===== config.mk =====
export PLATFORM = asap7
export DESIGN_NAME = button_debounce
export DESIGN_NICKNAME = d
export VERILOG_FILES = /design/src/rtl/button_debounce.sv
export SDC_FILE = /design/constraint.sdc
export NUM_CORES = 1
export LEC_CHECK = 0
export BUFFER_PORTS_ARGS = -buffer_cell BUFx4_ASAP7_75t_R
export CAP_MARGIN = 10
export CORE_UTILIZATION = 30
export CORNER = TC
export DETAILED_ROUTE_END_ITERATION = 12
export PLACE_DENSITY_LB_ADDON = 0.25
export SYNTH_ARGS = -nofsm -noshare
export SYNTH_HDL_FRONTEND = slang
export SYNTH_SLANG_ARGS = --single-unit
export TNS_END_PERCENT = 50

===== constraint.sdc =====
# times in ps, capacitances in fF
create_clock -name clk -period 350 [get_ports clk]
set_input_delay 35 -clock clk [delete_from_list [all_inputs] [get_ports clk]]
set_output_delay 35 -clock clk [all_outputs]
set_load 2 [all_outputs]

===== src/rtl/button_debounce.sv =====
// Switch debouncer: a new input level must hold for STABLE_CYCLES samples before d_out follows.
// Optional DEBOUNCE_SYNC_EN adds a two-flop input synchronizer ahead of the FSM.
module button_debounce #(
  parameter int STABLE_CYCLES = 4,
  parameter int BOUNCE_W      = 8
) (
  input  logic                clk,
  input  logic                rst,
  input  logic                din,
  output logic                d_out,
  output logic                rise,
  output logic                fall,
  output logic                pending,
  output logic [BOUNCE_W-1:0] bounce_cnt
);
  localparam int CNT_W = $clog2(STABLE_CYCLES);
  localparam logic [CNT_W-1:0] CNT_LAST = CNT_W'(STABLE_CYCLES - 1);

  typedef enum logic [1:0] {STABLE_LOW, PEND_HIGH, STABLE_HIGH, PEND_LOW} state_t;

  state_t              state, state_nxt;
  logic [CNT_W-1:0]    cnt, cnt_nxt;
  logic                d_nxt, rise_nxt, fall_nxt, bounce_inc;
  logic [BOUNCE_W-1:0] bounce_nxt;
  logic                s;

`ifdef DEBOUNCE_SYNC_EN
  logic [1:0] sync_q;
  always_ff @(posedge clk) begin
    if (rst) sync_q <= 2'b00;
    else     sync_q <= {sync_q[0], din};
  end
  assign s = sync_q[1];
`else
  assign s = din;
`endif

  always_comb begin
    state_nxt  = state;
    cnt_nxt    = cnt;
    d_nxt      = d_out;
    rise_nxt   = 1'b0;
    fall_nxt   = 1'b0;
    bounce_inc = 1'b0;
    case (state)
      STABLE_LOW: begin
        if (s) begin
          state_nxt = PEND_HIGH;
          cnt_nxt   = CNT_W'(1);
        end
      end
      PEND_HIGH: begin
        if (!s) begin
          state_nxt  = STABLE_LOW;
          cnt_nxt    = '0;
          bounce_inc = 1'b1;
        end else if (cnt == CNT_LAST) begin
          state_nxt = STABLE_HIGH;
          cnt_nxt   = '0;
          d_nxt     = 1'b1;
          rise_nxt  = 1'b1;
        end else begin
          cnt_nxt = cnt + CNT_W'(1);
        end
      end
      STABLE_HIGH: begin
        if (!s) begin
          state_nxt = PEND_LOW;
          cnt_nxt   = CNT_W'(1);
        end
      end
      PEND_LOW: begin
        if (s) begin
          state_nxt  = STABLE_HIGH;
          cnt_nxt    = '0;
          bounce_inc = 1'b1;
        end else if (cnt == CNT_LAST) begin
          state_nxt = STABLE_LOW;
          cnt_nxt   = '0;
          d_nxt     = 1'b0;
          fall_nxt  = 1'b1;
        end else begin
          cnt_nxt = cnt + CNT_W'(1);
        end
      end
      default: begin
        state_nxt = STABLE_LOW;
        cnt_nxt   = '0;
      end
    endcase
  end

  // Abort counter sticks at all ones instead of wrapping.
  assign bounce_nxt = (bounce_inc && (bounce_cnt != '1)) ? bounce_cnt + BOUNCE_W'(1) : bounce_cnt;

  always_ff @(posedge clk) begin
    if (rst) begin
      state      <= STABLE_LOW;
      cnt        <= '0;
      d_out      <= 1'b0;
      rise       <= 1'b0;
      fall       <= 1'b0;
      bounce_cnt <= '0;
    end else begin
      state      <= state_nxt;
      cnt        <= cnt_nxt;
      d_out      <= d_nxt;
      rise       <= rise_nxt;
      fall       <= fall_nxt;
      bounce_cnt <= bounce_nxt;
    end
  end

  assign pending = (state == PEND_HIGH) || (state == PEND_LOW);

endmodule


# Word level (Yosys, flattened, before mapping)

Index checks and enable logic that the tools add are counted.

Bits in registers: 15
Input bits: 3
Output and inout bits: 12
Word-level logic and storage cells: 54

Add/sub/neg operators: 2
Eq/ne operators: 13
Muxes and demuxes: 21
Bitwise logic cells: 3
Reductions and logical operators: 9

Operators with widths:

| operator            | count |
|---|---|
| $mux 2              | 10 |
| $pmux 2 s4          | 2 |
| $ne 2x2->1 const B  | 6 |
| $add 8x1->8 const B | 1 |
| $ne 8x8->1 const B  | 1 |
| $mux 1              | 7 |
| $eq 2x2->1 const B  | 3 |
| $ne 3x3->1 const B  | 2 |
| $reduce_or 3->1     | 2 |
| $reduce_and 5->1    | 1 |
| $pmux 1 s2          | 2 |
| $reduce_and 4->1    | 1 |
| $not 1->1           | 3 |
| $add 2x1->2 const B | 1 |
| $eq 2x1->1 const B  | 1 |
| $logic_not 2->1     | 1 |
| $reduce_and 2->1    | 1 |
| $reduce_bool 2->1   | 1 |
| $logic_and 1x1->1   | 1 |
| $logic_or 1x1->1    | 1 |

# Depth between registers and ports, before layout

Gate-level depths: netlist (run 1).

Depth in word-level cells: 4
Mapped depth: 6
Mapped depth without buffers: 4

# Least setup slack after synthesis (run 1)

OpenSTA, ideal clock, no wires.

Path kind: register to register
Start point: reg bounce_cnt[0]
End point: reg bounce_cnt[4]
Library setup time: 20.3 ps
Arrival: 214.3 ps
Data required time: 329.7 ps
Path slack: 115.4 ps
Cell stages (with the launch flop): 6
Path buffers: 1
Clock period less this slack: 234.6 ps
Cells stage by stage: DFFHQNx1 OR4x1 OA211x2 BUFx6f NAND2x1 AND3x2

Word-level cells in the longest chain between the ends: 2
Elaborated cells between the ends (all ways): 3
Classes of those cells: add/sub: 1; eq/ne: 1; reduce/logical: 1

RTL lines:

| element                                             | line | text |
|---|---|---|
| start: declaration                                  | 14   | `output logic [BOUNCE_W-1:0] bounce_cnt` |
| start signal: assignment                            | 110  | `bounce_cnt <= bounce_nxt;` |
| branches (longest 2 deep; another with $add 8x1->8) | n/a  |  |

Several ways; the timed one is not identified.
A chain may end at the register's enable or synchronous reset.

# Final worst setup path (run 1)

Start point: reg bounce_cnt[0]
End point: reg bounce_cnt[6]

The elaborated chain is that of the path after synthesis.

==> metrics.txt, run 1 <==
Buffers on Ports 14; GRT Overall Usage 0.0353; drt drc 0; setup violators final 0; post-layout min period 242 ps; die height 7.91 um; Tightest Pin Transition 69.9 ps; Post-DP Area 12.6 um^2; syn avg cell area 0.125 um^2; Top Ports 15; skew final 3.27 ps; share of cells above drive strength 1 0.296; Top FF cell, synth DFFHQNx1; Power Total 86.9 uW; CTS resizes 0; critical path type register to register; first-pass GRT wire length 269 um; static leakage 0.0120 uW; Die ar. 62.6 um^2; Max clock buf depth 2; GP Congestion 0.458; row count 21; Post-CTS Hold Buffers 0; Core Area 33.1 um^2; violation count after the first detailed-route iteration 11; GR Util M4 0.0289; wire per inst 1.14 um; Post-Syn Nets 87; Synth Instances 84; Pwr Density 6730 nW/um^2; Critical Path AT 273 ps; GRT M2 Usage 0.0719; Fillers 178; DP HPWL 124 um; setup bufs post-CTS 0; Pre-antenna DRT Iters 2; Final Cycle Share 0.690; CTS buffer count 3; WP data required 381 ps; Initial Utilization 0.317; CTS tree done; pin count of the biggest net entering global routing 11; antenna violation net count after detailed routing 0; Yosys top cell area share 0.417; status completed; global route overflow 0; Final Routed Wirelength 159 um; crit path max fanout 4; startpoint types register; Hold WS 11.9 ps; synth top area cells DFFHQNx1, INVx1, NAND2x1; area delta synth->final 23.2%; Peak Freq 4140 MHz; grt peak-use layer M2; Clock Pin Slew Worst Setup and Hold Paths 27 ps; Post-Route Utilization 0.391; Hold/Removal Path Class primary input to register; number of global-route vias before repair 657; critical path endpoint category register; RSZ-0062 raised after global routing no; Syn. warnings 1; Worst-Skew Late Latency 43 ps; routing usage on M3 0.0608; share of synthesized flip-flops with an asynchronous set or reset 0; WL M4 15 um; CTS Root Cell BUFx2; Routed M2 length 69 um; Mapped Area 10.5 um^2; final setup TNS 0 ps; ant diodes 0; leading area contributor after synthesis DFFHQNx1; Multi-input gate area 4.90 um^2; final design area excluding fillers 12.9 um^2; worst vdd ir 3.12 mV; Die X 7.91 um; M3 WL post-DR 66 um; CTS Sinks 15; Seq cells post-synth 15; final hold violation count 0; Max Slew Vio Count 0; Netlist cell types 21; max_cap viols 0; htree depth 1; sequential fraction of the synthesis area 0.417; via count 672; Seq. cell area 4.37 um^2; post-DR vias/cell 4.80; Rel. slew slack 0.782; Final nets 102
metal layers:
| layer | vias to the layer above | share of wire |
|---|---|---|
| M7 | - | 0 |
| M6 | 0 | 0 |
| M5 | 0 | 0.044 |
| M4 | 11 | 0.094 |
| M3 | 32 | 0.42 |
| M2 | 338 | 0.43 |
| M1 | 291 | - |
critical path, stage by stage (launching register included):
cell      delay (ps)
DFFHQNx1          70
OR4x1             54
OR5x1             60
NAND2x1           16
AND3x2            29
synthesized netlist by cell type (2+ instances only):
cell type,n
BUFx6f,3
OR3x1,4
XNOR2x1,2
NOR2x1,6
AND2x2,3
OA211x2,2
OR4x1,3
NAND2x1,7
AO21x1,6
INVx1,16
AND3x2,2
OA21x2,3
AND3x1,5
DFFHQNx1,15
sequential cells by signal, indices dropped and copies added, names as in the netlist:
| register | flops |
|---|---|
| bounce_cnt | 8 |
| d_out | 1 |
| state | 2 |
| rise | 1 |
| fall | 1 |
| cnt | 2 |
layout by cell type, fill, tap and decap left out:
cell,synthesis,routed
INVx1,16,16
DFFHQNx1,15,15
BUFx4,0,14
NAND2x1,7,7
NOR2x1,6,6
AO21x1,6,6
AND3x1,5,5
OR3x1,4,4
BUFx2,1,4
OR4x1,3,3
OA21x2,3,3
AND2x2,3,3
OA211x2,2,2
XNOR2x1,2,2
AND3x2,2,2
XOR2x1,1,1
OR5x1,1,1
XNOR2x2,1,1
AOI21x1,1,1
AND4x1,1,1
OAI21x1,1,1
cell type report:
class,count,area share
sequential,15,0.339
tap,42,0.0948
timing repair buffer,14,0.111
inverter,16,0.0542
multi-input combinational,49,0.379
clock buffer,4,0.0226
power breakdown:
group | total (uW) | switching (uW) | internal (uW) | leakage (uW)
clock | 27.4 | 15.7 | 11.6 | 0.000273
sequential | 52.4 | 1.04 | 51.3 | 0.00330
combinational | 7.15 | 3.72 | 3.42 | 0.00844
kinds of logic (layout without fill, tap and decap cells):
group,after synthesis,after routing,synth area share
buffers and inverters,20,34,0.115
AND/OR/NAND/NOR,32,32,0.278
AO/OA/AOI/OAI,13,13,0.124
flip-flops,15,15,0.417
XOR/XNOR,4,4,0.0654
path summary, 6_finish.rpt:
kind | start | endpoint | slack, ps | cells after the start
setup / recovery | bounce_cnt[0]$_SDFFE_PP0P_ | bounce_cnt[6]$_SDFFE_PP0P_ | 108 | 4
hold / removal | rst | cnt[1]$_SDFFE_PP0P_ | 12 | 2
setup reg to reg | bounce_cnt[0]$_SDFFE_PP0P_ | bounce_cnt[6]$_SDFFE_PP0P_ | 108 | 4
hold reg to reg | bounce_cnt[7]$_SDFFE_PP0P_ | bounce_cnt[7]$_SDFFE_PP0P_ | 71 | 2
metrics by stage:
stage	setup WS [ps]	instances
floorplan	115	84
global placement	110	136
detailed placement	105	136
CTS	107	140
global route	100	140
finish	108	140
Power figures use the tool's default switching activity.
==> run 2, diff against run 1 <==
==> constraint.sdc (replaced) <==
# times in ps, capacitances in fF
create_clock -name clk -period 195 [get_ports clk]
set_input_delay 19.5 -clock clk [delete_from_list [all_inputs] [get_ports clk]]
set_output_delay 19.5 -clock clk [all_outputs]
set_load 2 [all_outputs]
==> run 2 against run 1 <==
Effect of this change: the run now ends with negative setup slack unresolved; design area grew 15%; clock-buffer cell count is the same; critical path depth unchanged; critical path type unchanged; critical endpoint unchanged; largest cell class unchanged.
==> metrics.txt, run 2 (synthesis gave the netlist of run 1 again) <==
GP Congestion 0.481 (+5.2%); Final nets 123 (+21%); drt drc 0 (unchanged); GRT Overall Usage 0.0441 (+0.00880); Pre-antenna DRT Iters 2 (unchanged); Fillers 181 (+1.7%); Hold/Removal Path Class primary input to register; crit path max fanout 3 (-1); setup violators final 8 (+8); row count 21 (unchanged); register name with the most flops bounce_cnt; CTS Root Cell BUFx2; skew final 3.04 ps (-0.233 ps); RSZ-0062 raised after global routing yes; Core Area 33.1 um^2 (unchanged); Seq. cell area 4.37 um^2 (unchanged); status complete, but fails checks; share of cells above drive strength 1 0.454 (+0.158); placed instance count 155 (+14%); static leakage 0.0157 uW (+31%); Critical Path AT 248 ps (-25 ps); number of global-route vias before repair 791 (+20%); Top Registers bounce_cnt x8, cnt x2, state x2; wire per inst 1.20 um (+5.6%); most common cell after layout, fill and taps aside BUFx3; post-DR vias/cell 4.89 (+2.0%); final hold violation count 0 (unchanged); Peak Freq 4650 MHz (+12%); htree depth 1 (unchanged); WP data required 228 ps (-154 ps); CTS Sinks 15 (unchanged); Worst path top cell family by delay simple AND/OR/NAND/NOR gates; slowest cell delay on critical path 70 ps (about the same); Initial Utilization 0.317 (unchanged); Final Cycle Share 1.10 (+0.413); max_cap viols 0 (unchanged); Pwr Density 10900 nW/um^2 (+63%); die height 7.91 um (unchanged); area delta synth->final 42.0%; pre-CTS setup slack -29.1 ps (-135 ps); CTS tree done; Final Routed Wirelength 193 um (+21%); Max Slew Vio Count 0 (unchanged); Tightest Pin Transition 50.5 ps (-19.4 ps); pin count of the biggest net entering global routing 9 (-2); flip-flop count of the largest register after layout 8 (unchanged); first-pass GRT wire length 336 um (+25%); min setup slack post-route -20.1 ps (-128 ps); slowest CP cell DFFHQNx1; Rel. slew slack 0.842 (+0.0606); most frequent cells in the layout BUFx3, DFFHQNx1, INVx1; worst-path cell chain XNOR2x1 -> OR5x1 -> NAND2x1 -> AND3x2; critical path type register to register; Max clock buf depth 2 (unchanged); CTS buffer count 3 (unchanged); Die X 7.91 um (unchanged); violation count after the first detailed-route iteration 15 (+4); critical path endpoint category register; worst vdd ir 6.00 mV (+93%); failing checks negative setup slack; via count 788 (+17%); ant diodes 0 (unchanged); Final Non-Filler Cells 161 (+15%); DP HPWL 143 um (+15%); Clock Pin Slew Worst Setup and Hold Paths 28 ps (about the same); global route overflow 0 (unchanged); Worst-Skew Late Latency 44 ps (about the same); Multi-input gate area 5.09 um^2 (+3.9%); antenna violation net count after detailed routing 0 (unchanged); Post-Route Utilization 0.450 (+0.0595); post-layout min period 215 ps (-26.5 ps); CP bufs+invs 0 (unchanged); Buffers on Ports 14 (unchanged); startpoint types register; Top Ports 15 (unchanged); Die ar. 62.6 um^2 (unchanged)
## run 2: per-stage QoR
step | hold WS [ps] | power (uW) | TNS [ps] | area [um^2]
2_1_floorplan | 21.4 | 108 | -263 | 10.5
3_3_place_gp | 46.2 | 115 | -180 | 14.3
3_5_place_dp | 47.2 | 115 | -190 | 14.3
4_1_cts | 5.22 | 163 | -122 | 14.8
5_1_grt | 4.75 | 167 | -176 | 14.9
6_report | 4.86 | 163 | -118 | 14.9
## run 2: metal layers
layer	track usage	routed length, um	up-vias
M1	-	-	336
M2	0.0894	79	408
M3	0.0867	91	33
M4	0.0255	15	11
M5	0.0150	7	0
M6	0	0	0
M7	0	0	-
## run 2: final cells by class
cell class,instances,share of cell area
sequential,15,0.294
tap,42,0.0823
timing repair buffer,34,0.214
multi-input combinational,50,0.342
clock buffer,4,0.0196
inverter,16,0.0490
## run 2: timing repair
item	4_1_cts	5_1_grt
endpoints found under the hold margin	3	0
gates resized for setup	1	3
pin swaps	8	1
hold buffers	1	0
setup buffers	0	0
gates cloned	1	0
endpoints found under the setup margin	8	11
## run 2: worst paths after layout
| path | endpoint | start | cells past startpoint | slack, ps |
|---|---|---|---|---|
| setup / recovery | bounce_cnt[6]$_SDFFE_PP0P_ | state[1]$_SDFFE_PP0P_ | 4 | -20 |
| hold / removal | fall$_SDFF_PP0_ | rst | 3 | 5 |
| setup reg to reg | bounce_cnt[6]$_SDFFE_PP0P_ | state[1]$_SDFFE_PP0P_ | 4 | -20 |
| hold reg to reg | bounce_cnt[6]$_SDFFE_PP0P_ | bounce_cnt[6]$_SDFFE_PP0P_ | 3 | 84 |
## run 2: tightest hold or removal path, stage by stage
cell	delay, ps
BUFx4	23
OR4x1	17
INVx1	6
## run 2: power breakdown
part | internal [uW] | switching (uW) | total (uW)
Sequential | 92.1 | 1.02 | 93.1
Combinational | 9.94 | 9.08 | 19.0
Clock | 20.9 | 29.8 | 50.7
==> run 3, diff against run 2 <==
--- a/config.mk
+++ b/config.mk
@@ -7,10 +7,12 @@
 export LEC_CHECK = 0
 export BUFFER_PORTS_ARGS = -buffer_cell BUFx4_ASAP7_75t_R
 export CAP_MARGIN = 10
+export CORE_MARGIN = 0.75
 export CORE_UTILIZATION = 30
 export CORNER = TC
 export DETAILED_ROUTE_END_ITERATION = 12
 export PLACE_DENSITY_LB_ADDON = 0.25
+export REMOVE_ABC_BUFFERS = 1
 export SYNTH_ARGS = -nofsm -noshare
 export SYNTH_HDL_FRONTEND = slang
 export SYNTH_SLANG_ARGS = --single-unit
==> run 3 against run 2 <==
Effect of this change: the run still ends with negative setup slack unresolved; core utilization is 0.77 points higher; first-iteration DRC count grew 20%; fmax shrank 0.74%; clock skew increased by 1.9 ps; routed wire length decreased by 4.7%; clock-buffer cell count is the same; total power is 12% higher; die area decreased by 12%; cell count up 0.62%; combinational power grew 8%; clock power is 35% higher; largest power group unchanged; highest routed layer unchanged.
==> metrics.txt, run 3 (synthesis gave the netlist of run 1 again) <==
Pre-antenna DRT Iters 2 (unchanged); Core Area 33.4 um^2 (+0.93%); Buffers on Ports 14 (unchanged); max_cap viols 0 (unchanged); R2R Path Start bounce_cnt[3]$_SDFFE_PP0P_; flip-flop count of the largest register after layout 8 (unchanged); area delta synth->final 45.8%; ant diodes 0 (unchanged); Hold Crit Start rst; Post-DP Area 14.0 um^2 (-2.2%); CTS Sinks 15 (unchanged); post-DR vias/cell 4.94 (+1.0%); Pwr Density 11900 nW/um^2 (+8.7%); share of cells above drive strength 1 0.458 (+0.00455); setup violators final 7 (-1); final hold violation count 0 (unchanged); Tightest Pin Transition 48.1 ps (-2.37 ps); pin count of the biggest net entering global routing 10 (+1); DP HPWL 137 um (-4.7%); skew final 4.99 ps (+1.95 ps); critical path type register to register; startpoint types register; Peak Freq 4620 MHz (-0.74%); Hold WS 2.81 ps (-2.05 ps); hold path endpoint fall$_SDFF_PP0_; worst vdd ir 5.26 mV (-12%); first-pass GRT wire length 322 um (-4.2%); Worst Hold Depth 3 (unchanged); static leakage 0.0166 uW (+5.8%); die height 7.41 um (-6.3%); htree depth 1 (unchanged); M3 WL post-DR 90 um (-1.1%); number of global-route vias before repair 820 (+3.7%); Routed M2 length 75 um (-5.1%); critical path endpoint category register; GRT Overall Usage 0.0463 (+0.00222); Final Routed Wirelength 184 um (-4.7%); CTS tree done; Top Registers bounce_cnt x8, cnt x2, state x2; crit path max fanout 4 (+1); failing checks negative setup slack; CTS buffer count 3 (unchanged); row count 21 (unchanged); WL M4 8 um (-47%); post-layout min period 217 ps (+1.60 ps); WP data required 230 ps (+2 ps); wire per inst 1.14 um (-5.3%); Final Cycle Share 1.11 (+0.00822); Final nets 124 (+0.81%); CTS Root Cell BUFx2; status complete, but fails checks; GP Congestion 0.466 (-3.2%); min setup slack post-route -21.7 ps (-1.60 ps); Clock Pin Slew Worst Setup and Hold Paths 30 ps (+3 ps); register name with the most flops bounce_cnt; Die ar. 54.9 um^2 (-12%); global route overflow 0 (unchanged); final design area excluding fillers 15.3 um^2 (+2.6%); Max Slew Vio Count 0 (unchanged); antenna violation net count after detailed routing 0 (unchanged); Fillers 186 (+2.8%); Max clock buf depth 2 (unchanged); Rel. slew slack 0.850 (+0.00740); drt drc 0 (unchanged); most frequent cells in the layout BUFx3, DFFHQNx1, INVx1; RSZ-0062 raised after global routing yes; Critical Path AT 251 ps (+4 ps); R2R setup slack -22 ps (-2 ps); Worst-Skew Late Latency 45 ps (+2 ps); most common cell after layout, fill and taps aside BUFx3; Hold/Removal Path Class primary input to register; Top Ports 15 (unchanged); Reg-to-Reg End bounce_cnt[6]$_SDFFE_PP0P_; via count 801 (+1.6%); Worst Reg-to-Reg Cells 4 (unchanged); Initial Utilization 0.314 (-0.00292); violation count after the first detailed-route iteration 18 (+3); Die X 7.41 um (-6.3%)
[run 3: cell count changes in the layout (fill, tap and decap cells not counted), sizes merged]
cell and delta:
BUF +1
[run 3: routing by layer]
layer	track usage	share of wire
M2	0.0913	0.41
M3	0.0917	0.49
M4	0.0148	0.043
M5	0.0295	0.049
M6	0	0
M7	0	0
[run 3: where the power goes]
| part | leakage (uW) | internal, uW | total, uW | switching, uW |
|---|---|---|---|---|
| Combinational | 0.0128 | 11.2 | 20.6 | 9.37 |
| Sequential | 0.00330 | 92.1 | 93.0 | 0.893 |
| Clock | 0.000512 | 37.2 | 68.2 | 31.0 |
| Total | 0.0166 | 141 | 182 | 41.3 |
[run 3: area by class of cell]
cell class	instances	area, um^2	area share
clock buffer	4	0.423	0.0277
multi-input combinational	50	5.09	0.333
timing repair buffer	35	3.43	0.224
sequential	15	4.37	0.286
tap	42	1.22	0.0802
inverter	16	0.744	0.0487
[run 3: worst max-delay path, stage by stage (launching register included)]
cell and delay, ps:
DFFHQNx1 59, OR4x1 48, OR5x1 58, NAND2x1 15, AND3x2 28
[run 3: worst max path at each step]
| stage | start | end | slack (ps) | cells past startpoint |
|---|---|---|---|---|
| 2_1_floorplan | bounce_cnt[0]$_SDFFE_PP0P_ | bounce_cnt[4]$_SDFFE_PP0P_ | -39 | 4 |
| 3_3_place_gp | state[1]$_SDFFE_PP0P_ | bounce_cnt[4]$_SDFFE_PP0P_ | -28 | 4 |
| 3_5_place_dp | state[1]$_SDFFE_PP0P_ | bounce_cnt[4]$_SDFFE_PP0P_ | -30 | 4 |
| 4_1_cts | bounce_cnt[3]$_SDFFE_PP0P_ | bounce_cnt[6]$_SDFFE_PP0P_ | -22 | 4 |
| 5_1_grt | bounce_cnt[1]$_SDFFE_PP0P_ | bounce_cnt[6]$_SDFFE_PP0P_ | -27 | 4 |
| 6_report | bounce_cnt[3]$_SDFFE_PP0P_ | bounce_cnt[6]$_SDFFE_PP0P_ | -22 | 4 |
[run 3: metrics by stage]
stage	total power (uW)	setup slack [ps]	utilization	std cells	TNS (ps)
final	182	-21.7	0.458	162	-81.4
after floorplan	106	-39.0	-	80	-264
after detailed placement	114	-30.1	0.420	152	-182
after global placement	114	-28.3	0.420	152	-168
after global routing	186	-27.3	0.458	162	-134
after CTS	182	-21.9	0.452	162	-84.7
[run 3: what timing repair did]
item | CTS | global route
hold buffers | 2 | 0
pin swaps | 5 | 3
endpoints found under the hold margin | 4 | 0
setup endpoints to repair | 8 | 12
resized for setup | 5 | 8
setup buffers | 3 | 0
gates cloned | 1 | 0
